===== src/rtl/core_pkg.sv =====
// core_pkg: shared types for the core front end (fetch queue entry, fetch FSM
// state encoding, default fetch-queue depth).
// Ports: none (package).
package core_pkg;

  localparam int CORE_XLEN   = 32;
  localparam int FETCH_DEPTH = 4;

  typedef enum logic [1:0] {
    FS_BOOT   = 2'd0,
    FS_RUN    = 2'd1,
    FS_HALTED = 2'd2,
    FS_FAULT  = 2'd3
  } fetch_state_e;

  typedef struct packed {
    logic [CORE_XLEN-1:0] pc;
    logic [CORE_XLEN-1:0] instr;
    logic [CORE_XLEN-1:0] pc_plus4;
    logic                 fault;
  } fetch_entry_t;

  // Sequential successor; wraps modulo 2^CORE_XLEN.
  function automatic logic [CORE_XLEN-1:0] seq_pc(input logic [CORE_XLEN-1:0] pc);
    return pc + CORE_XLEN'(4);
  endfunction

endpackage


===== src/rtl/fetch_queue.sv =====
// fetch_queue: registered sync FIFO of fetch_entry_t with push/pop/flush.
// Ports: push/push_data in, pop in (ignored when empty), flush in (clears the
//   queue; a push in the same cycle lands as the sole entry), valid/head/count out.
module fetch_queue
  import core_pkg::*;
#(
  parameter int DEPTH = FETCH_DEPTH,
  localparam int CW   = $clog2(DEPTH + 1)
) (
  input  logic         clk,
  input  logic         rst,
  input  logic         push,
  input  fetch_entry_t push_data,
  input  logic         pop,
  input  logic         flush,
  output logic         valid,
  output fetch_entry_t head,
  output logic [CW-1:0] count
);

  localparam int AW = $clog2(DEPTH);

  fetch_entry_t  mem [DEPTH];
  logic [AW-1:0] wr_ptr;
  logic [AW-1:0] rd_ptr;
  logic          do_pop;

  assign do_pop = pop && (count != '0);
  assign valid  = (count != '0);
  // No fall-through: head always comes straight from storage.
  assign head   = mem[rd_ptr];

  always_ff @(posedge clk or posedge rst) begin
    if (rst) begin
      wr_ptr <= '0;
      rd_ptr <= '0;
      count  <= '0;
      for (int i = 0; i < DEPTH; i++) mem[i] <= '0;
    end else if (flush) begin
      // Flush wins over pop; a simultaneous push becomes the only entry.
      rd_ptr <= '0;
      wr_ptr <= push ? AW'(1) : '0;
      count  <= push ? CW'(1) : '0;
      if (push) mem[0] <= push_data;
    end else begin
      if (push) begin
        mem[wr_ptr] <= push_data;
        wr_ptr      <= wr_ptr + AW'(1);
      end
      if (do_pop) rd_ptr <= rd_ptr + AW'(1);
      count <= count + CW'(push) - CW'(do_pop);
    end
  end

endmodule


===== src/rtl/fetch_unit.sv =====
// fetch_unit: instruction-fetch stage; owns the PC, issues credit-limited reads
//   to a 1-cycle-latency imem and queues {pc, instr, pc+4} entries for ID.
// Ports: halt_i/redirect_i/redirect_pc_i control, imem_* request/response,
//   out_* valid/ready head of the fetch queue.
// Optional: FETCH_MISALIGN_CHECK_EN turns misaligned redirects into fault entries.
module fetch_unit
  import core_pkg::*;
#(
  parameter int               XLEN            = 32,
  parameter int               IMEM_ADDR_WIDTH = 10,
  parameter int               DEPTH           = FETCH_DEPTH,
  parameter logic [XLEN-1:0]  RESET_PC        = 32'h0000_0000
) (
  input  logic                       clk,
  input  logic                       rst,
  input  logic                       halt_i,
  input  logic                       redirect_i,
  input  logic [XLEN-1:0]            redirect_pc_i,
  output logic                       imem_rd_en_o,
  output logic [IMEM_ADDR_WIDTH-1:0] imem_addr_o,
  input  logic [XLEN-1:0]            imem_rdata_i,
  output logic                       out_valid_o,
  input  logic                       out_ready_i,
  output logic [XLEN-1:0]            out_pc_o,
  output logic [XLEN-1:0]            out_instr_o,
  output logic [XLEN-1:0]            out_pc_plus4_o,
  output logic                       out_fault_o
);

  localparam int CW = $clog2(DEPTH + 1);

  fetch_state_e    state, state_nxt;
  logic [XLEN-1:0] pc;
  logic [XLEN-1:0] issued_pc;
  logic [XLEN-1:0] target;
  logic            inflight;
  logic            drop;
  logic [CW-1:0]   count;
  logic            credit;
  logic            issue;
  logic            bad_target;
  logic            push;
  fetch_entry_t    push_data;
  fetch_entry_t    head;

`ifdef FETCH_MISALIGN_CHECK_EN
  assign target     = redirect_pc_i;
  assign bad_target = redirect_i && (redirect_pc_i[1:0] != 2'b00);
`else
  logic [1:0] unused_redirect_lsb;
  assign unused_redirect_lsb = redirect_pc_i[1:0];
  assign target     = {redirect_pc_i[XLEN-1:2], 2'b00};
  assign bad_target = 1'b0;
`endif

  // The in-flight read already owns a slot, so it counts against the queue.
  assign credit = (count + CW'(inflight)) < CW'(DEPTH);
  // A request issued alongside a good redirect is still sent and then dropped;
  // a faulting redirect sends nothing at all.
  assign issue  = (state == FS_RUN) && !halt_i && credit && !bad_target;

  assign imem_rd_en_o = issue;
  assign imem_addr_o  = pc[IMEM_ADDR_WIDTH+1:2];

  always_comb begin
    push      = 1'b0;
    push_data = '0;
    if (bad_target) begin
      push      = 1'b1;
      push_data = '{pc: target, instr: '0, pc_plus4: seq_pc(target), fault: 1'b1};
    end else if (inflight && !drop && !redirect_i) begin
      push      = 1'b1;
      push_data = '{pc: issued_pc, instr: imem_rdata_i,
                    pc_plus4: seq_pc(issued_pc), fault: 1'b0};
    end
  end

  always_comb begin
    state_nxt = state;
    case (state)
      FS_BOOT:   state_nxt = FS_RUN;
      FS_RUN:    if (halt_i) state_nxt = FS_HALTED;
      FS_HALTED: if (!halt_i) state_nxt = FS_RUN;
      FS_FAULT:  if (redirect_i) state_nxt = FS_RUN;
      default:   state_nxt = FS_BOOT;
    endcase
    if (bad_target) state_nxt = FS_FAULT;
  end

  always_ff @(posedge clk or posedge rst) begin
    if (rst) begin
      state     <= FS_BOOT;
      pc        <= RESET_PC;
      issued_pc <= '0;
      inflight  <= 1'b0;
      drop      <= 1'b0;
    end else begin
      state    <= state_nxt;
      inflight <= issue;
      drop     <= issue && redirect_i;
      if (issue) issued_pc <= pc;
      if (redirect_i)  pc <= target;
      else if (issue)  pc <= seq_pc(pc);
    end
  end

  fetch_queue #(.DEPTH(DEPTH)) u_queue (
    .clk       (clk),
    .rst       (rst),
    .push      (push),
    .push_data (push_data),
    .pop       (out_ready_i),
    .flush     (redirect_i),
    .valid     (out_valid_o),
    .head      (head),
    .count     (count)
  );

  assign out_pc_o       = head.pc;
  assign out_instr_o    = head.instr;
  assign out_pc_plus4_o = head.pc_plus4;
`ifdef FETCH_MISALIGN_CHECK_EN
  assign out_fault_o    = head.fault;
`else
  logic unused_head_fault;
  assign unused_head_fault = head.fault;
  assign out_fault_o       = 1'b0;
`endif

endmodule

===== config.mk =====
export PLATFORM = asap7
export DESIGN_NAME = fetch_unit
export DESIGN_NICKNAME = d
export VERILOG_FILES = /design/src/rtl/core_pkg.sv /design/src/rtl/fetch_queue.sv /design/src/rtl/fetch_unit.sv
export SDC_FILE = /design/constraint.sdc
export NUM_CORES = 1
export LEC_CHECK = 0
export BUFFER_PORTS_ARGS = -buffer_cell BUFx2_ASAP7_75t_R
export CAP_MARGIN = 20
export CORE_MARGIN = 1.5
export CORE_UTILIZATION = 40
export CORNER = TC
export CTS_CLUSTER_DIAMETER = 40
export DETAILED_ROUTE_END_ITERATION = 8
export HOLD_SLACK_MARGIN = 8.0
export SLEW_MARGIN = 20
export SYNTH_ARGS = -nofsm -noshare
export SYNTH_HDL_FRONTEND = slang
export SYNTH_SLANG_ARGS = --single-unit

===== constraint.sdc =====
# times in ps, capacitances in fF
create_clock -name clk -period 1957 [get_ports clk]
set_input_delay 489.25 -clock clk [delete_from_list [all_inputs] [get_ports clk]]
set_output_delay 489.25 -clock clk [all_outputs]
set_load 1 [all_outputs]

## Word-level counts from Yosys, hierarchy flattened

Cells that the tools add are included.

| operators by class | value |
|---|---|
| $add $sub $neg | 7 |
| multiply operators | 0 |
| divide/modulo/power cells | 0 |
| order comparisons | 4 |
| equality and inequality tests | 6 |
| shift operators | 0 |
| mux-type cells | 24 |
| bitwise operators | 3 |
| reductions and logical operators | 17 |

Operators with widths:

| kind | count |
|---|---|
| 97-bit 2-to-1 mux | 6 |
| 388-bit bitwise mux | 1 |
| 388-bit 2-to-1 mux | 1 |
| 97-bit binary-select mux with 2-bit select | 1 |
| 97-bit demux with 2-bit select | 1 |
| 32-bit by 3-bit adder with 32-bit output (second input constant) | 2 |
| 32-bit 2-to-1 mux | 2 |
| 2-bit 2-to-1 mux | 7 |
| 2-bit one-hot mux with 4 select lines | 1 |
| 1-bit logical AND | 7 |
| 3-bit by 1-bit adder with 3-bit output | 2 |
| 3-bit greater-or-equal comparator (second input constant) | 2 |
| 2-bit inequality test (second input constant) | 3 |
| 2-bit inverter with 3-bit output | 2 |
| 2-bit nonzero test | 3 |
| 2-bit by 1-bit adder with 2-bit output (second input constant) | 2 |
| 2-bit == test (second input constant) | 2 |
| 1-bit logical NOT | 3 |
| 3-bit by 1-bit < comparator with 1-bit output (second input constant) | 1 |
| 3-bit < comparator (second input constant) | 1 |
| 1-bit 2-to-1 mux | 3 |
| 3-bit 2-to-1 mux | 1 |
| 3-bit AND reduction | 1 |
| 3-bit nonzero test | 1 |
| other kinds (5) | 5 |

| storage, ports and cells | value |
|---|---|
| bits in registers | 463 |
| latch bits | 0 |
| memory bits (writable) | 0 |
| ROM bits | 0 |
| bits of input ports | 69 |
| output and inout bits | 109 |
| word-level logic and storage cells | 85 |
| memories | 0 |

## Depth between registers and ports, before layout

Gate-level depths: netlist of the first run.

| depth | value |
|---|---|
| depth in word-level cells | 8 |
| depth in mapped cells | 8 |
| depth with buffers taken out | 8 |

## Modules after synthesis

A second synthesis of the first run with hierarchy kept.

| unflattened totals | value |
|---|---|
| cells, all modules | 2839 |
| area total of the unflattened synthesis | 389.840 um2 |

By module, submodules not included:

| module | instances | cells each | area an instance (um2) | sequential area each (um2) |
|---|---|---|---|---|
| fetch_queue | 1 | 2316 | 320.293 | 149.737 |
| fetch_unit | 1 | 523 | 69.547 | 24.261 |

## Least setup slack after synthesis of the first run

OpenSTA, ideal clock, no wires.

| path | value |
|---|---|
| path kind | input -> output |
| start point | input halt_i |
| end point | output imem_rd_en_o |
| arrival time | 629.7 ps |
| required time | 1467.8 ps |
| setup slack | 838.0 ps |
| stages on the path | 5 |
| cell sequence | INVx1 AND3x1 NAND2x1 INVx1 BUFx2 |

| between the ends | value |
|---|---|
| word-level cells in the longest chain between the ends | 3 |

RTL lines:

| what | RTL line | text |
|---|---|---|
| from (decl) | fetch_unit.sv:16 | `input logic halt_i,` |
| 1-bit logical NOT | n/a |  |
| 1-bit logical AND (2 in a row) | fetch_unit.sv:60 | `assign issue = (state == FS_RUN) && !halt_i && credit && !bad_target;` |
| to (decl) | fetch_unit.sv:19 | `output logic imem_rd_en_o,` |

Every way passes these cells.

## Worst setup path in the final report of the first run

Same ends and word-level chain as after synthesis.

==> flow_summary.json, run 1 <==
{
  "outcome": "complete, no violations",
  "postSynth.asyncResetShare_pct": 100,
  "routed_wl_um": 7740,
  "avgSynthCellArea_um2": 0.147,
  "dr_total_vias": 22900,
  "gp_congestion": 0.550,
  "synthFlopType": "DFFASRHQNx1_ASAP7_75t_R",
  "cts_made_buffers": 26,
  "detail_route.wl_per_cell_um": 2.53,
  "synth_top_cell_by_area": "DFFASRHQNx1_ASAP7_75t_R",
  "timing_worst_setup_path_type": "input port to primary output",
  "setup_violations": 0,
  "detailedRoute.firstPassIterationCount": 4,
  "initial_core_utilization_pct": 40.5,
  "clk-insertion-delay-late_ps": 100,
  "floorplan.die.height_um": 32.2,
  "static-leakage-power_nw": 272,
  "max_freq_mhz": 807,
  "synthTopCellsByArea": "DFFASRHQNx1_ASAP7_75t_R (49%), AO21x1_ASAP7_75t_R (8.2%), NOR2x1_ASAP7_75t_R (4.5%)",
  "final.period_utilization_pct": 63.3,
  "launch_point_of_the_worst_hold_path": "u_queue.mem[286]",
  "worst_setup_path_end_kind": "primary output",
  "synth.yosys.warnings": 1,
  "clk_root_buffer_cell": "BUFx8_ASAP7_75t_R",
  "cts_resized": 0,
  "grt_start_max_net_pins": 137,
  "worst_ir_drop_vdd_v": 0.00104,
  "fin_hold_ws_ps": 55.3,
  "setup_repair_after_global_routing_missed_its_margin": "false",
  "min_period_ps": 1239,
  "ys_top_cells_by_count": "DFFASRHQNx1_ASAP7_75t_R (439), AO21x1_ASAP7_75t_R (319), BUFx2_ASAP7_75t_R (191)",
  "ios": 178,
  "power_density_mw_per_mm2": 2980,
  "ant_nets": 0,
  "finalMaxSlewViolations": 0,
  "std_cell_rows": 107,
  "m3_length_um": 3730,
  "timing.slew.headroom_pct": 19.2,
  "syn-cell-area_um2": 340,
  "max_slew.worst_pin.slew_ps": 259,
  "final.fill_count": 4204,
  "synth.yosys.seq_area_share_pct": 48.9,
  "wl_m4_um": 705,
  "grt_pass1_wl_um": 11900,
  "worstHoldPathType": "flip-flop to flip-flop",
  "finish.net_count": 2835,
  "relative_area_change_from_synthesis_to_final_layout_pct": 11.2,
  "number_of_violations_of_the_max_capacitance_limit": 0,
  "die-area_mm2": 0.00103,
  "clock_sinks": 439,
  "final_hold_viol_count": 0,
  "postSynthRegisterBits": 439,
  "data_arrival_critical_path_ps": 750,
  "global_route.overflow_total": 0,
  "numPortBuffers": 170,
  "grt.m3_usage_pct": 17.9,
  "antenna_cells": 0,
  "dp_hpwl_um": 4630,
  "timing.critical_path.from": "halt_i",
  "cts.htree.levels": 1,
  "vias_per_cell": 7.51,
  "synthCells": 2307,
  "wl_m2_um": 3160,
  "grt.m4_usage_pct": 1.93,
  "area_fraction_of_the_dominant_cell_type_after_synthesis_pct": 48.9,
  "share_of_post_route_cells_with_drive_strength_above_1_pct": 27.3,
  "post-cts-setup-buffers": 0,
  "cts_max_path_buffers": 3,
  "critPathMaxFanout": 17,
  "grtUsagem2_pct": 22.0,
  "worst_r2r_startpoint": "inflight",
  "worst-endpoint-required_ps": 1468,
  "accumulated_negative_setup_slack_ps": 0,
  "yosys.cell_count.top_type": "DFFASRHQNx1_ASAP7_75t_R",
  "cts.hold.buffers_added": 0,
  "globalRoute.busiestLayer": "M2",
  "critical_path.startpoint_type": "input port",
  "first_iter_violations": 568,
  "std_cell_core_area_um2": 841,
  "vias_in_the_first_global_route": 21000,
  "drc": 0,
  "cts_tree": "done",
  "path_clk_slew_ps": 20,
  "finClkSkew_ps": 10.3,
  "grt_util_all_layers_pct": 8.78,
  "die-width_um": 32.2,
  "post_synth_num_cell_types": 37
}
power breakdown:
part           total (W)  switching (W)  internal (W)
Clock           0.000209      0.0000956      0.000113
Combinational   0.000448       0.000218      0.000229
Sequential      0.000469      0.0000929      0.000376
registers in the layout (all words and copies together) (netlist names), 2 cells and up:
signal          count
issued_pc          30
u_queue.mem       368
u_queue.count       3
state               2
u_queue.rd_ptr      2
pc                 30
u_queue.wr_ptr      2
final timing paths:
kind	end	slack, ps	cells past startpoint
max in group asynchronous	u_queue.mem[217]	1247	4
worst max-delay path	imem_rd_en_o	718	6
worst min-delay path	u_queue.mem[286]	55	1
worst max register to register	u_queue.mem[342]	1501	6
min in group asynchronous	u_queue.mem[156]	410	2
worst min register to register	u_queue.mem[286]	55	1
layout by cell type (no fill, tap or decap), types with 31 or more instances in the layout:
cell type	count
BUFx2_ASAP7_75t_R	173
INVx1_ASAP7_75t_R	142
AND2x2_ASAP7_75t_R	160
OAI21x1_ASAP7_75t_R	108
OA211x2_ASAP7_75t_R	96
AOI21x1_ASAP7_75t_R	88
TIEHIx1_ASAP7_75t_R	439
NOR2x1_ASAP7_75t_R	174
DFFASRHQNx1_ASAP7_75t_R	439
OA21x2_ASAP7_75t_R	95
OR2x2_ASAP7_75t_R	95
NAND2x1_ASAP7_75t_R	170
AO21x1_ASAP7_75t_R	319
OR3x1_ASAP7_75t_R	31
worst max-delay path, cell delays in order:
cell and delay (ps):
BUFx2_ASAP7_75t_R 22, INVx1_ASAP7_75t_R 11, AND3x1_ASAP7_75t_R 71, NAND2x1_ASAP7_75t_R 24, INVx1_ASAP7_75t_R 82, BUFx2_ASAP7_75t_R 44
layout make-up:
class                      count  area [µm²]  area share, %
multi-input combinational   1515         152           40.2
clock buffer                  41        10.5           2.78
tie                          444        19.4           5.14
clock inverter                 7       0.656          0.173
tap                          268        7.81           2.07
sequential                   439         166           44.0
timing repair buffer         194        15.0           3.96
inverter                     145        6.44           1.70
per-layer routing:
metal,up-vias,share of wire (%)
M7,-,0
M4,119,9.1
M2,13400,41
M6,0,0
M5,2,1.8
M1,8162,-
M3,1230,48
logic make-up after synthesis:
kind of cell | synth area share (%)
AND/OR/NAND/NOR | 18.6
flip-flops | 48.9
other | 0.0257
adder cells (fa/ha/maj) | 0.0600
XOR/XNOR | 1.74
buffers and inverters | 6.38
AO/OA/AOI/OAI | 24.2
stage by stage:
| step | instances | setup WS [ps] | utilization (%) | instance area [µm²] | power (W) |
|---|---|---|---|---|---|
| after floorplan | 2749 | 244 | - | 359 | 0.000833 |
| after global placement | 3005 | 723 | 43.6 | 367 | 0.000919 |
| after detailed placement | 3005 | 718 | 43.6 | 367 | 0.000927 |
| after CTS | 3053 | 718 | 45.0 | 378 | 0.00113 |
| after global routing | 3053 | 707 | 45.0 | 378 | 0.00117 |
| final | 3053 | 718 | 45.0 | 378 | 0.00113 |
Power figures use the tool's default switching activity.
==> run 2, diff against run 1 <==
Clock period 1957 ps to 1130 ps, I/O delays scaled along.
==> run 2 against run 1 <==
Global-route usage about the same. Core utilization up 0.12 points. Die area unchanged. Critical path depth down 1. Sequential share of layout area down 0.11 points. Largest cell class unchanged. Critical endpoint is now out_pc_o[25]. Register-to-register slack worse by 800 ps. Combinational power up 73%. Cell area up 0.26%. Hold slack about the same. Sequential power up 74%.
==> flow_summary.json, run 2 (same netlist as run 1, synthesis figures left out) <==
{
  "outcome": "complete, no violations",
  "cts.hold.buffers_added": 0,
  "detailedRoute.firstPassIterationCount": 4,
  "worstRegToRegCells": 6,
  "cts.htree.levels": 1,
  "timing.critical_path.buf_inv": 3,
  "ios": 178,
  "die-width_um": 32.2,
  "worst_setup_path_end_kind": "primary output",
  "die-area_mm2": 0.00103,
  "critPathMaxFanout": 48,
  "finClkSkew_ps": 11.2,
  "relative_area_change_from_synthesis_to_final_layout_pct": 11.5,
  "std_cell_rows": 107,
  "global_route.overflow_total": 0,
  "capture_point_of_the_critical_path": "out_pc_o[25]",
  "worst-endpoint-required_ps": 848,
  "max_freq_mhz": 1120,
  "gp_congestion": 0.553,
  "vias_per_cell": 7.41,
  "setup_violations": 0,
  "fin_hold_ws_ps": 55.3,
  "setup_repair_after_global_routing_missed_its_margin": "false",
  "registers.top_by_ff_count": "u_queue.mem",
  "critical_path_cell_count": 5,
  "cts_max_path_buffers": 3,
  "power_density_mw_per_mm2": 5150,
  "cts_tree": "done",
  "detail_route.wl_per_cell_um": 2.54,
  "cts_resized": 0,
  "finish.net_count": 2837,
  "post-route-util_pct": 45.1,
  "r2r_setup_slack_ps": 697,
  "max_slew.worst_pin.slew_ps": 257,
  "floorplan.die.height_um": 32.2,
  "grt_util_all_layers_pct": 8.81,
  "post-cts-setup-buffers": 0,
  "final_hold_viol_count": 0,
  "critical_path.top_delay_family": "buffers and inverters",
  "initial_core_utilization_pct": 40.5,
  "clk-insertion-delay-late_ps": 100,
  "routed_wl_um": 7750,
  "numPortBuffers": 170,
  "worstHoldPathType": "flip-flop to flip-flop",
  "clock_sinks": 439,
  "first_iter_violations": 584,
  "cts_made_buffers": 26,
  "vias_in_the_first_global_route": 21000,
  "grt_pass1_wl_um": 11900,
  "largest_register_ff_count": 368,
  "final.period_utilization_pct": 79.2,
  "grt_start_max_net_pins": 140,
  "clk_root_buffer_cell": "BUFx8_ASAP7_75t_R",
  "min_period_ps": 895,
  "share_of_post_route_cells_with_drive_strength_above_1_pct": 27.3,
  "critical_path.cell_chain": "INVx2 -> BUFx3 -> OA211x2 -> AO21x1 -> BUFx2",
  "worst_path_max_delay_cell": "DFFASRHQNx1_ASAP7_75t_R",
  "worst_ir_drop_vdd_v": 0.00200,
  "ant_nets": 0,
  "antenna_cells": 0,
  "timing.critical_path.slowest_cell_delay_ps": 144,
  "dr_total_vias": 22600,
  "data_arrival_critical_path_ps": 613,
  "accumulated_negative_setup_slack_ps": 0,
  "timing.critical_path.from": "u_queue.rd_ptr[1]",
  "worst_r2r_endpoint": "u_queue.mem[232]",
  "number_of_violations_of_the_max_capacitance_limit": 0,
  "drc": 0,
  "layout.cells.most_common_list": "DFFASRHQNx1_ASAP7_75t_R (439), TIEHIx1_ASAP7_75t_R (439), AO21x1_ASAP7_75t_R (319)",
  "critical_path.startpoint_type": "flip-flop",
  "path_clk_slew_ps": 18,
  "finalMaxSlewViolations": 0,
  "worst_r2r_startpoint": "inflight",
  "dp_hpwl_um": 4760,
  "static-leakage-power_nw": 274,
  "reg.largest.list": "u_queue.mem x368, issued_pc x30, pc x30",
  "timing_worst_setup_path_type": "flip-flop to primary output",
  "std_cell_core_area_um2": 841,
  "timing.slew.headroom_pct": 19.6
}
[run 2: changes by cell type in the layout (fill, tap and decap cells not counted), sizes merged]
cell,before,now
BUF,235,233
INV,152,155
CKINVDC,0,1
[run 2: per-stage QoR]
stage	power, W	instance area, µm²	worst slack, ps	cells
4_1_cts	0.00197	379	233	3055
3_5_place_dp	0.00161	368	308	3007
3_3_place_gp	0.00159	367	309	3005
2_1_floorplan	0.00144	359	243	2749
5_1_grt	0.00203	379	202	3055
6_report	0.00195	379	235	3055
[run 2: metal layers]
metal | share of wire (%) | global-route usage, % | vias up | wire length, µm
M7 | 0 | 0 | - | 0
M6 | 0 | 0 | 0 | 0
M5 | 2.0 | 1.14 | 0 | 158
M4 | 9.3 | 2.04 | 149 | 723
M3 | 49 | 18.1 | 1222 | 3800
M2 | 40 | 21.7 | 13100 | 3080
M1 | - | - | 8166 | -
[run 2: how the worst min path moves through the flow]
stage | start | to | slack (ps) | cells after the start
finish | u_queue.mem[218] | u_queue.mem[218] | 55 | 1
floorplan | u_queue.mem[218] | u_queue.mem[218] | 54 | 1
CTS | u_queue.mem[218] | u_queue.mem[218] | 55 | 1
detailed placement | u_queue.mem[218] | u_queue.mem[218] | 56 | 1
global placement | u_queue.mem[218] | u_queue.mem[218] | 56 | 1
global route | u_queue.mem[218] | u_queue.mem[218] | 56 | 1
[run 2: area by class of cell]
cell class	instances	area [µm²]
clock inverter	11	1.31
clock buffer	37	10.0
fill	4207	462
tie	444	19.4
timing repair buffer	196	15.7
sequential	439	166
inverter	145	6.50
multi-input combinational	1515	152
tap	268	7.81
[run 2: power breakdown]
| group | internal (W) | switching [W] | leakage, nW |
|---|---|---|---|
| Clock | 0.000191 | 0.000170 | 16.9 |
| Sequential | 0.000651 | 0.000164 | 78.6 |
| Combinational | 0.000399 | 0.000375 | 179 |
| Total | 0.00124 | 0.000709 | 274 |
==> run 3, diff against run 2 <==
Clock period 1130 ps to 740 ps, I/O delays scaled along.
==> run 3 against run 2 <==
Via count increased by 0.98%. Highest routed layer unchanged. Largest power group unchanged. Critical path depth decreased by 1. The run now ends with max-slew violations unresolved. Sequential share of layout area decreased by 0.14 points.
==> flow_summary.json, run 3 (same netlist as run 1, synthesis figures left out) <==
{
  "min_period_ps": 698,
  "registers.top_by_ff_count": "u_queue.mem",
  "layout.cells.most_common_list": "DFFASRHQNx1_ASAP7_75t_R (439), TIEHIx1_ASAP7_75t_R (439), AO21x1_ASAP7_75t_R (319)",
  "finClkSkew_ps": 10.5,
  "stdcell_count": 3057,
  "critical_path_cell_count": 4,
  "largest_register_ff_count": 368,
  "setup_repair_after_global_routing_missed_its_margin": "false",
  "routed_wl_um": 7710,
  "r2r_setup_slack_ps": 326,
  "max_freq_mhz": 1430,
  "worstHoldPathType": "flip-flop to flip-flop",
  "drc": 0,
  "numPortBuffers": 170,
  "worst_path_max_delay_cell": "OA211x2_ASAP7_75t_R",
  "failing_checks": "max-slew violations",
  "timing.critical_path.slowest_cell_delay_ps": 103,
  "critPathMaxFanout": 186,
  "cts_max_path_buffers": 3,
  "final.period_utilization_pct": 94.3,
  "vias_in_the_first_global_route": 21100,
  "worst_setup_path_end_kind": "primary output",
  "dp_hpwl_um": 4690,
  "critical_path.top_delay_family": "compound AO/OA/AOI/OAI gates",
  "std_cell_core_area_um2": 841,
  "final_hold_viol_count": 0,
  "outcome": "finished with violations",
  "finish.net_count": 2840,
  "clock_sinks": 439,
  "cts_made_buffers": 25,
  "ios": 178,
  "worstRegToRegCells": 6,
  "ant_nets": 0,
  "worst_r2r_startpoint": "inflight",
  "clk-insertion-delay-late_ps": 99,
  "post-route-util_pct": 45.2,
  "grt_pass1_wl_um": 12000,
  "finalMaxSlewViolations": 175,
  "die-width_um": 32.2,
  "global_route.overflow_total": 0,
  "timing_worst_setup_path_type": "flip-flop to primary output",
  "clk_root_buffer_cell": "BUFx8_ASAP7_75t_R",
  "floorplan.die.height_um": 32.2,
  "launch_point_of_the_worst_hold_path": "u_queue.mem[218]",
  "cts.htree.levels": 1,
  "max_slew.worst_pin.slew_ps": 459,
  "antenna_cells": 0,
  "vias_per_cell": 7.48,
  "number_of_violations_of_the_max_capacitance_limit": 0,
  "detailedRoute.firstPassIterationCount": 4,
  "place.detailed.instances": 3007,
  "dr_total_vias": 22900,
  "critical_path.cell_chain": "BUFx10 -> OA211x2 -> AO21x1 -> BUFx2",
  "path_clk_slew_ps": 18,
  "timing.critical_path.buf_inv": 2,
  "place_worst_setup_slack_ps": 177,
  "critical_path.startpoint_type": "flip-flop",
  "worst_slack_ps": 41.8,
  "cts_tree": "done",
  "initial_core_utilization_pct": 40.5,
  "gp_congestion": 0.547,
  "cts.hold.buffers_added": 0,
  "final.fill_count": 4178,
  "min_path_cells": 1,
  "share_of_post_route_cells_with_drive_strength_above_1_pct": 27.4,
  "setup_violations": 0,
  "worst-endpoint-required_ps": 555,
  "post-cts-setup-buffers": 0,
  "first_iter_violations": 614,
  "reg.largest.list": "u_queue.mem x368, issued_pc x30, pc x30",
  "detail_route.wl_per_cell_um": 2.52,
  "grt_start_max_net_pins": 187,
  "accumulated_negative_setup_slack_ps": 0,
  "relative_area_change_from_synthesis_to_final_layout_pct": 11.8,
  "worst_r2r_endpoint": "u_queue.mem[145]",
  "die-area_mm2": 0.00103,
  "worst_ir_drop_vdd_v": 0.00400,
  "timing.slew.headroom_pct": -43.6,
  "static-leakage-power_nw": 278,
  "data_arrival_critical_path_ps": 513,
  "grt_util_all_layers_pct": 8.86,
  "hold-path-endpoint": "u_queue.mem[218]",
  "power_density_mw_per_mm2": 7790,
  "std_cell_rows": 107,
  "cts_resized": 0
}
==> run 3: cell count changes in the layout (fill, tap and decap cells not counted), moves of 3 or more <==
| cell | before | now |
|---|---|---|
| BUFx6f_ASAP7_75t_R | 6 | 12 |
| BUFx16f_ASAP7_75t_R | 26 | 22 |
| BUFx24_ASAP7_75t_R | 0 | 4 |
| BUFx8_ASAP7_75t_R | 7 | 10 |
| BUFx3_ASAP7_75t_R | 16 | 9 |
==> run 3: power by group <==
group | total (W) | internal (W) | switching, W
clock network | 0.000531 | 0.000274 | 0.000257
logic | 0.00119 | 0.000615 | 0.000579
registers | 0.00124 | 0.000993 | 0.000246
total | 0.00296 | 0.00188 | 0.00108
==> run 3: worst max-delay path by stage <==
stage	start	to	slack, ps
after global routing	u_queue.rd_ptr[0]	out_pc_o[31]	103
after CTS	u_queue.rd_ptr[0]	out_pc_o[31]	121
after floorplan	rst	drop	157
final	u_queue.rd_ptr[0]	out_pc_o[29]	42
after global placement	redirect_i	u_queue.mem[320]	186
after detailed placement	redirect_i	u_queue.mem[320]	177
==> run 3: area by class of cell <==
cell class | instances | area, µm² | share of cell area [%]
flip-flops and latches | 439 | 166 | 43.8
multi-input cells | 1515 | 152 | 40.0
clock buffers | 35 | 9.42 | 2.48
repair buffers | 200 | 17.7 | 4.65
well taps | 268 | 7.81 | 2.05
clock inverters | 11 | 1.06 | 0.280
inverters | 145 | 6.55 | 1.72
tie cells | 444 | 19.4 | 5.11
==> run 3: through the flow <==
| stage | hold WS, ps | total power (W) | cell area [µm²] |
|---|---|---|---|
| floorplan | 53.7 | 0.00219 | 360 |
| global route | 57.4 | 0.00308 | 380 |
| CTS | 55.4 | 0.00298 | 379 |
| detailed placement | 56.0 | 0.00245 | 368 |
| global placement | 55.5 | 0.00244 | 368 |
| finish | 55.4 | 0.00296 | 380 |
==> run 3: routing by layer <==
metal  global-route usage, %  wire [µm]  up-vias  part of all wire (%)
M5                     0.973        128        0                   1.7
M7                         0          0        -                     0
M3                      18.0       3760     1272                    49
M4                      1.66        687      119                   8.9
M1                         -          -     8171                     -
M6                         0          0        0                     0
M2                      22.6       3140    13300                    41
